### src/rtl/dht11_pkg.sv
// Shared types and default timing constants for the DHT11 read scheduler.
package dht11_pkg;

    localparam int DATA_W      = 8;
    localparam int CLK_HZ      = 1_000_000;
    localparam int PERIOD_CYC  = 2_000_000;
    localparam int MIN_GAP_CYC = 1_000_000;
    localparam int TIMEOUT_CYC = 30_000;
    localparam int MAX_RETRY   = 3;

    typedef enum logic [1:0] {
        IDLE,
        HOLD,
        READ,
        EVAL
    } state_t;

    // Bits needed to hold values 0..max_val (never less than one bit).
    function automatic int cnt_w(input int max_val);
        return (max_val < 2) ? 1 : $clog2(max_val + 1);
    endfunction

endpackage

### src/rtl/dht11_sat_counter.sv
// Up-counter that saturates at MAX_VAL; synchronous clear wins over increment.
module dht11_sat_counter #(
    parameter int             MAX_VAL = 15,
    parameter int             W       = 4,
    parameter logic [W-1:0]   RST_VAL = '0
) (
    input  logic         clk,
    input  logic         rst,
    input  logic         clr,
    input  logic         inc,
    output logic [W-1:0] cnt
);

    // NOTE: clocked state uses non-blocking assignments so every flop samples pre-edge values.
    always_ff @(posedge clk or posedge rst) begin
        if (rst) begin
            cnt <= RST_VAL;
        end else if (clr) begin
            cnt <= '0;
        end else if (inc && (cnt != W'(MAX_VAL))) begin
            cnt <= cnt + 1'b1;
        end
    end

endmodule

### src/rtl/dht11_scheduler.sv
// Sequences the DHT11 reader: periodic/on-demand chains, gap enforcement, timeout, retries.
// Optional threshold alarms are built when DHT11_SCHED_ALARM_EN is defined.
module dht11_scheduler #(
    parameter int PERIOD_CYC  = dht11_pkg::PERIOD_CYC,
    parameter int MIN_GAP_CYC = dht11_pkg::MIN_GAP_CYC,
    parameter int TIMEOUT_CYC = dht11_pkg::TIMEOUT_CYC,
    parameter int MAX_RETRY   = dht11_pkg::MAX_RETRY
) (
    input  logic                         clk,
    input  logic                         rst,
    input  logic                         enable,
    input  logic                         trig,
    output logic                         rd_en,
    input  logic                         rd_data_ready,
    input  logic [dht11_pkg::DATA_W-1:0] rd_humidity,
    input  logic [dht11_pkg::DATA_W-1:0] rd_temperature,
    output logic [dht11_pkg::DATA_W-1:0] humidity,
    output logic [dht11_pkg::DATA_W-1:0] temperature,
    output logic                         sample_valid,
    input  logic                         sample_ack,
    output logic                         overrun,
    output logic                         fault,
    output logic                         busy,
    input  logic [dht11_pkg::DATA_W-1:0] t_hi,
    input  logic [dht11_pkg::DATA_W-1:0] t_lo,
    output logic                         alarm_hi,
    output logic                         alarm_lo
);

    import dht11_pkg::*;

    localparam int GAP_W = cnt_w(MIN_GAP_CYC);
    localparam int PER_W = cnt_w(PERIOD_CYC - 1);
    localparam int TMO_W = cnt_w(TIMEOUT_CYC - 1);
    localparam int RTY_W = cnt_w(MAX_RETRY);

    state_t              state;
    logic [GAP_W-1:0]    gap_cnt;
    logic [PER_W-1:0]    period_cnt;
    logic [TMO_W-1:0]    tmo_cnt;
    logic [RTY_W-1:0]    retry_cnt;
    logic                trig_pend;
    logic                ok;
    logic [DATA_W-1:0]   stg_hum;
    logic [DATA_W-1:0]   stg_temp;

    logic gap_done;
    logic period_due;
    logic tmo_last;
    logic frame_valid;
    logic start_chain;
    logic rd_rise;
    logic accept;

    assign gap_done    = gap_cnt >= GAP_W'(MIN_GAP_CYC);
    assign period_due  = period_cnt == PER_W'(PERIOD_CYC - 1);
    assign tmo_last    = tmo_cnt == TMO_W'(TIMEOUT_CYC - 1);
    // The reader leaves 0/0 behind on a checksum failure.
    assign frame_valid = !((stg_hum == '0) && (stg_temp == '0));
    assign start_chain = enable && (state == IDLE) && (period_due || trig_pend);
    assign rd_rise     = enable && (state == HOLD) && gap_done;
    assign accept      = enable && (state == EVAL) && ok && frame_valid;

    dht11_sat_counter #(.MAX_VAL(MIN_GAP_CYC), .W(GAP_W), .RST_VAL('0)) u_gap (
        .clk(clk), .rst(rst), .clr(rd_rise), .inc(!rd_en), .cnt(gap_cnt)
    );

    // Resets to its terminal value so the first chain starts right after power-up settle.
    dht11_sat_counter #(.MAX_VAL(PERIOD_CYC - 1), .W(PER_W), .RST_VAL(PER_W'(PERIOD_CYC - 1))) u_period (
        .clk(clk), .rst(rst), .clr(start_chain), .inc(1'b1), .cnt(period_cnt)
    );

    dht11_sat_counter #(.MAX_VAL(TIMEOUT_CYC - 1), .W(TMO_W), .RST_VAL('0)) u_tmo (
        .clk(clk), .rst(rst), .clr(rd_rise), .inc(state == READ), .cnt(tmo_cnt)
    );

    always_ff @(posedge clk or posedge rst) begin
        if (rst) begin
            state        <= IDLE;
            rd_en        <= 1'b0;
            busy         <= 1'b0;
            trig_pend    <= 1'b0;
            retry_cnt    <= '0;
            ok           <= 1'b0;
            stg_hum      <= '0;
            stg_temp     <= '0;
            humidity     <= '0;
            temperature  <= '0;
            sample_valid <= 1'b0;
            overrun      <= 1'b0;
            fault        <= 1'b0;
        end else begin
            if (!enable) begin
                state     <= IDLE;
                busy      <= 1'b0;
                rd_en     <= 1'b0;
                trig_pend <= 1'b0;
                retry_cnt <= '0;
            end else begin
                // A trig coinciding with chain start stays pending rather than being lost.
                if (trig) begin
                    trig_pend <= 1'b1;
                end else if (start_chain) begin
                    trig_pend <= 1'b0;
                end

                case (state)
                    IDLE: begin
                        if (period_due || trig_pend) begin
                            state <= HOLD;
                            busy  <= 1'b1;
                        end
                    end
                    HOLD: begin
                        if (gap_done) begin
                            rd_en <= 1'b1;
                            state <= READ;
                        end
                    end
                    READ: begin
                        if (rd_data_ready) begin
                            stg_hum  <= rd_humidity;
                            stg_temp <= rd_temperature;
                            ok       <= 1'b1;
                            rd_en    <= 1'b0;
                            state    <= EVAL;
                        end else if (tmo_last) begin
                            ok    <= 1'b0;
                            rd_en <= 1'b0;
                            state <= EVAL;
                        end
                    end
                    EVAL: begin
                        if (ok && frame_valid) begin
                            humidity    <= stg_hum;
                            temperature <= stg_temp;
                            fault       <= 1'b0;
                            retry_cnt   <= '0;
                            state       <= IDLE;
                            busy        <= 1'b0;
                        end else if ((retry_cnt + 1'b1) == RTY_W'(MAX_RETRY)) begin
                            fault     <= 1'b1;
                            retry_cnt <= '0;
                            state     <= IDLE;
                            busy      <= 1'b0;
                        end else begin
                            retry_cnt <= retry_cnt + 1'b1;
                            state     <= HOLD;
                        end
                    end
                    default: begin
                        state <= IDLE;
                        busy  <= 1'b0;
                    end
                endcase
            end

            // An ack landing with a new sample consumes the old one; overrun is left as is.
            if (accept) begin
                sample_valid <= 1'b1;
                if (sample_valid && !sample_ack) begin
                    overrun <= 1'b1;
                end
            end else if (sample_valid && sample_ack) begin
                sample_valid <= 1'b0;
                overrun      <= 1'b0;
            end
        end
    end

`ifdef DHT11_SCHED_ALARM_EN
    always_ff @(posedge clk or posedge rst) begin
        if (rst) begin
            alarm_hi <= 1'b0;
            alarm_lo <= 1'b0;
        end else if (accept) begin
            alarm_hi <= stg_temp > t_hi;
            alarm_lo <= stg_temp < t_lo;
        end
    end
`else
    logic unused_thresholds;
    assign unused_thresholds = ^{t_hi, t_lo};
    assign alarm_hi = 1'b0;
    assign alarm_lo = 1'b0;
`endif

endmodule

### config.mk
export PLATFORM = ihp-sg13g2
export DESIGN_NAME = dht11_scheduler
export DESIGN_NICKNAME = d
export VERILOG_FILES = /design/src/rtl/dht11_pkg.sv /design/src/rtl/dht11_sat_counter.sv /design/src/rtl/dht11_scheduler.sv
export SDC_FILE = /design/constraint.sdc
export NUM_CORES = 1
export LEC_CHECK = 0
export BUFFER_PORTS_ARGS = -buffer_cell sg13g2_buf_4
export CAP_MARGIN = 30
export CORE_MARGIN = 20
export CORE_UTILIZATION = 44
export DETAILED_ROUTE_END_ITERATION = 8
export PLACE_DENSITY_LB_ADDON = 0.05
export SKIP_LAST_GASP = 1
export SLEW_MARGIN = 20
export SYNTH_ARGS = -nofsm -noshare
export SYNTH_HDL_FRONTEND = slang
export SYNTH_SLANG_ARGS = --single-unit
### constraint.sdc
create_clock -name clk -period 5.7 [get_ports clk]
set_clock_uncertainty 0.1 [all_clocks]
set_input_delay 0 -clock clk [delete_from_list [all_inputs] [get_ports clk]]
set_output_delay 0 -clock clk [all_outputs]
set_load 0.01 [all_outputs]
==> run metrics <==
run status finished, violations left; failing checks max-fanout violations; setup ws final 3.95 ns; WP data required 5.77 ns; gpl congestion 0.517; Syn Area/Cell 18.7 sq um; PwrDens 162 nW/um^2; post-DP HPWL 9.82 mm; Pwr Total 1.70 mW; Worst Path Max Fanout 7; measured slew at the worst slew-check pin 0.416 ns; sw frac 15.4%; Crit-path slowest cell nand4_1; cell internal pwr 1.43 mW; unrepaired setup endpoints after global routing no; clock power share 37.5%; row count 36; Post-Syn Instances 463; Lkg Pwr 611 nW; Worst-Skew Late Latency 0.29 ns; final-report hold violation count 0; Slew HR 83.4%; endpoints failing setup 0; Peak VDD IR 3.97 mV; crit path kind flip-flop to flip-flop; NetSw 0.261 mW; post-synthesis cell type count 32; via density per instance 6.05; Starting Density 45.6%; clk slew on worst S/H paths 0.03 ns; crit path buf inv count 1; TritonCTS clock tree built; Chip Height 180 um; vias in the first global route 3663; Port Buf Inserts 42; Top Ports 61; area grow syn2layout 20.5%; Clock Path Buffers 2; Seq cells post-synth 99; largest net degree at the start of global routing 17; commonest non-fill, non-tap cells in the layout 99 x dfrbpq_1, 46 x nor2_1, 42 x buf_4, 36 x mux2_1, 34 x inv_1; WP data arrival 1.83 ns; number of antenna violations at the first check in global routing 0; CP Launch Type flip-flop; die area 32500 sq um; Peak Freq 570 MHz; Routed Antenna Nets 0; total gr overflow 0; max incr delay on CP 0.38 ns; # DRC 0; Flop pwr share 58.1%; most common cell after layout, fill and taps aside dfrbpq_1; Fin Setup TNS 0 ns; root buffer cell buf_8; share of layout cells above drive strength 1 11.4%; Primary FF master, synth dfrbpq_1; Slew Limit Fails 0; Setup Fix Bufs, Post-CTS 0; critical path, cell by cell nor4_1 > nand4_1 > o21ai_1 > nand2_1 > buf_1 > nand3_1; CTS sink count 99; wire per inst 23.3 um; hold crit path type input pin to flip-flop; max-fanout violation count 1; htree depth 4; Nets 588; CP delay by family, top simple AND/OR/NAND/NOR gates; Seq/Total Area, Yosys 56.0%; first-pass GRT wire length 22.4 mm; number of max-cap violations 0; total routed wirelength 13.1 mm; Total GRT Usage 5.81%; Post-Place Worst Slack 3.90 ns; Die X 180 um; via count 3393; diode count 0; initial DRC count 173; Final min period 1.75 ns; Gate power share 4.4%; period utilisation layout 30.8%; Yosys warnings 1; drt first pass iters 4; n_taps 0; synthesized area 8660 sq um; CTS buffer count 17; core area 19000 sq um; kind of end point of the critical path flip-flop; post-CTS sizing 0
-- path summary, 6_finish.rpt --
| check | slack, ns | end | depth (start not counted) | startpoint |
|---|---|---|---|---|
| min in group asynchronous | 0.20 | temperature[3] | 3 | rst |
| max reg2reg | 3.95 | u_period.cnt[2] | 6 | u_period.cnt[7] |
| min reg2reg | 0.22 | humidity[0] | 1 | humidity[0] |
| min | 0.18 | stg_hum[7] | 3 | rd_humidity[7] |
| max in group asynchronous | 4.40 | stg_temp[6] | 7 | rst |
| max | 3.95 | u_period.cnt[2] | 6 | u_period.cnt[7] |
-- power groups by stage --
stage                     clock network, mW  logic, mW  registers, mW
final                                 0.636     0.0744          0.985
after global routing                  0.674     0.0836          0.989
after CTS                             0.649     0.0753          0.985
after detailed placement                  0     0.0652          0.993
after global placement                    0     0.0641          0.993
after floorplan                           0     0.0456          0.992
-- worst reg2reg max path: stages (launching register included) --
cell	delay, ns
dfrbpq_1	0.21
nor4_1	0.19
nand4_1	0.38
o21ai_1	0.29
nand2_1	0.23
buf_1	0.18
nand3_1	0.06
-- Yosys cell counts (4+ instances only) --
cell type  instances  area share [%]
a21oi_1           22             2.3
o21ai_1           23             2.4
xor2_1            23             3.9
nor2b_1            7            0.73
or2_1             10             1.0
nor3_1             9            0.94
or3_1              7             1.0
buf_2             12             1.3
and3_1             4            0.59
buf_4              4            0.67
xnor2_1           13             2.2
nor2_1            46             3.9
nand3_1           28             2.9
and4_1             4            0.67
nand2_1           22             1.8
nand4_1           14             1.8
mux2_1            36             7.5
dfrbpq_1          99              56
nor4_1            12             1.5
and2_1             7            0.73
buf_1             12             1.0
nand2b_1          11             1.2
inv_1             21             1.3
-- timing repair --
| action | CTS | global route |
|---|---|---|
| hold buffers | 23 | 0 |
| endpoints found under the hold margin | 28 | 0 |
| setup endpoints to repair | 0 | 0 |
-- kinds of logic after synthesis --
| family | share of synthesized area [%] |
|---|---|
| simple gates | 20.0 |
| mux | 7.54 |
| flops | 56.0 |
| buf+inv | 4.25 |
| other cells | 0.0838 |
| compound gates | 6.05 |
| xor+xnor | 6.03 |
-- through the flow --
step / instances / util [%] / hold slack, ns / area (sq um)
2_1_floorplan: 464 / - / 0.00194 / 8670
3_3_place_gp: 508 / 48.6 / 0.0944 / 9240
3_5_place_dp: 508 / 48.6 / 0.0942 / 9240
4_1_cts: 561 / 54.9 / 0.156 / 10400
5_1_grt: 561 / 54.9 / 0.158 / 10400
6_report: 561 / 54.9 / 0.177 / 10400
-- layer usage --
layer	wire [um]	GRT usage [%]	part of all wire, %	vias up
Metal5	7	0	0.053	-
Metal4	151	0	1.2	2
Metal3	5900	9.74	45	28
Metal2	7040	14.0	54	1511
Metal1	-	-	-	1852
-- registers in the layout, summed over array words and instances (netlist names) --
signal        count
busy              1
fault             1
humidity          8
ok                1
overrun           1
rd_en             1
retry_cnt         2
sample_valid      1
state             2
stg_hum           8
stg_temp          8
temperature       8
trig_pend         1
u_gap.cnt        20
u_period.cnt     21
u_tmo.cnt        15
-- final cells by class --
type | count | area [sq um]
tie | 2 | 14.5
timing repair buffer | 95 | 1200
sequential | 99 | 4850
multi-input combinational | 314 | 3430
inverter | 21 | 114
clock buffer | 17 | 749
fill | 994 | 8570
clock inverter | 13 | 70.8
(Power assumes the default switching activity.)
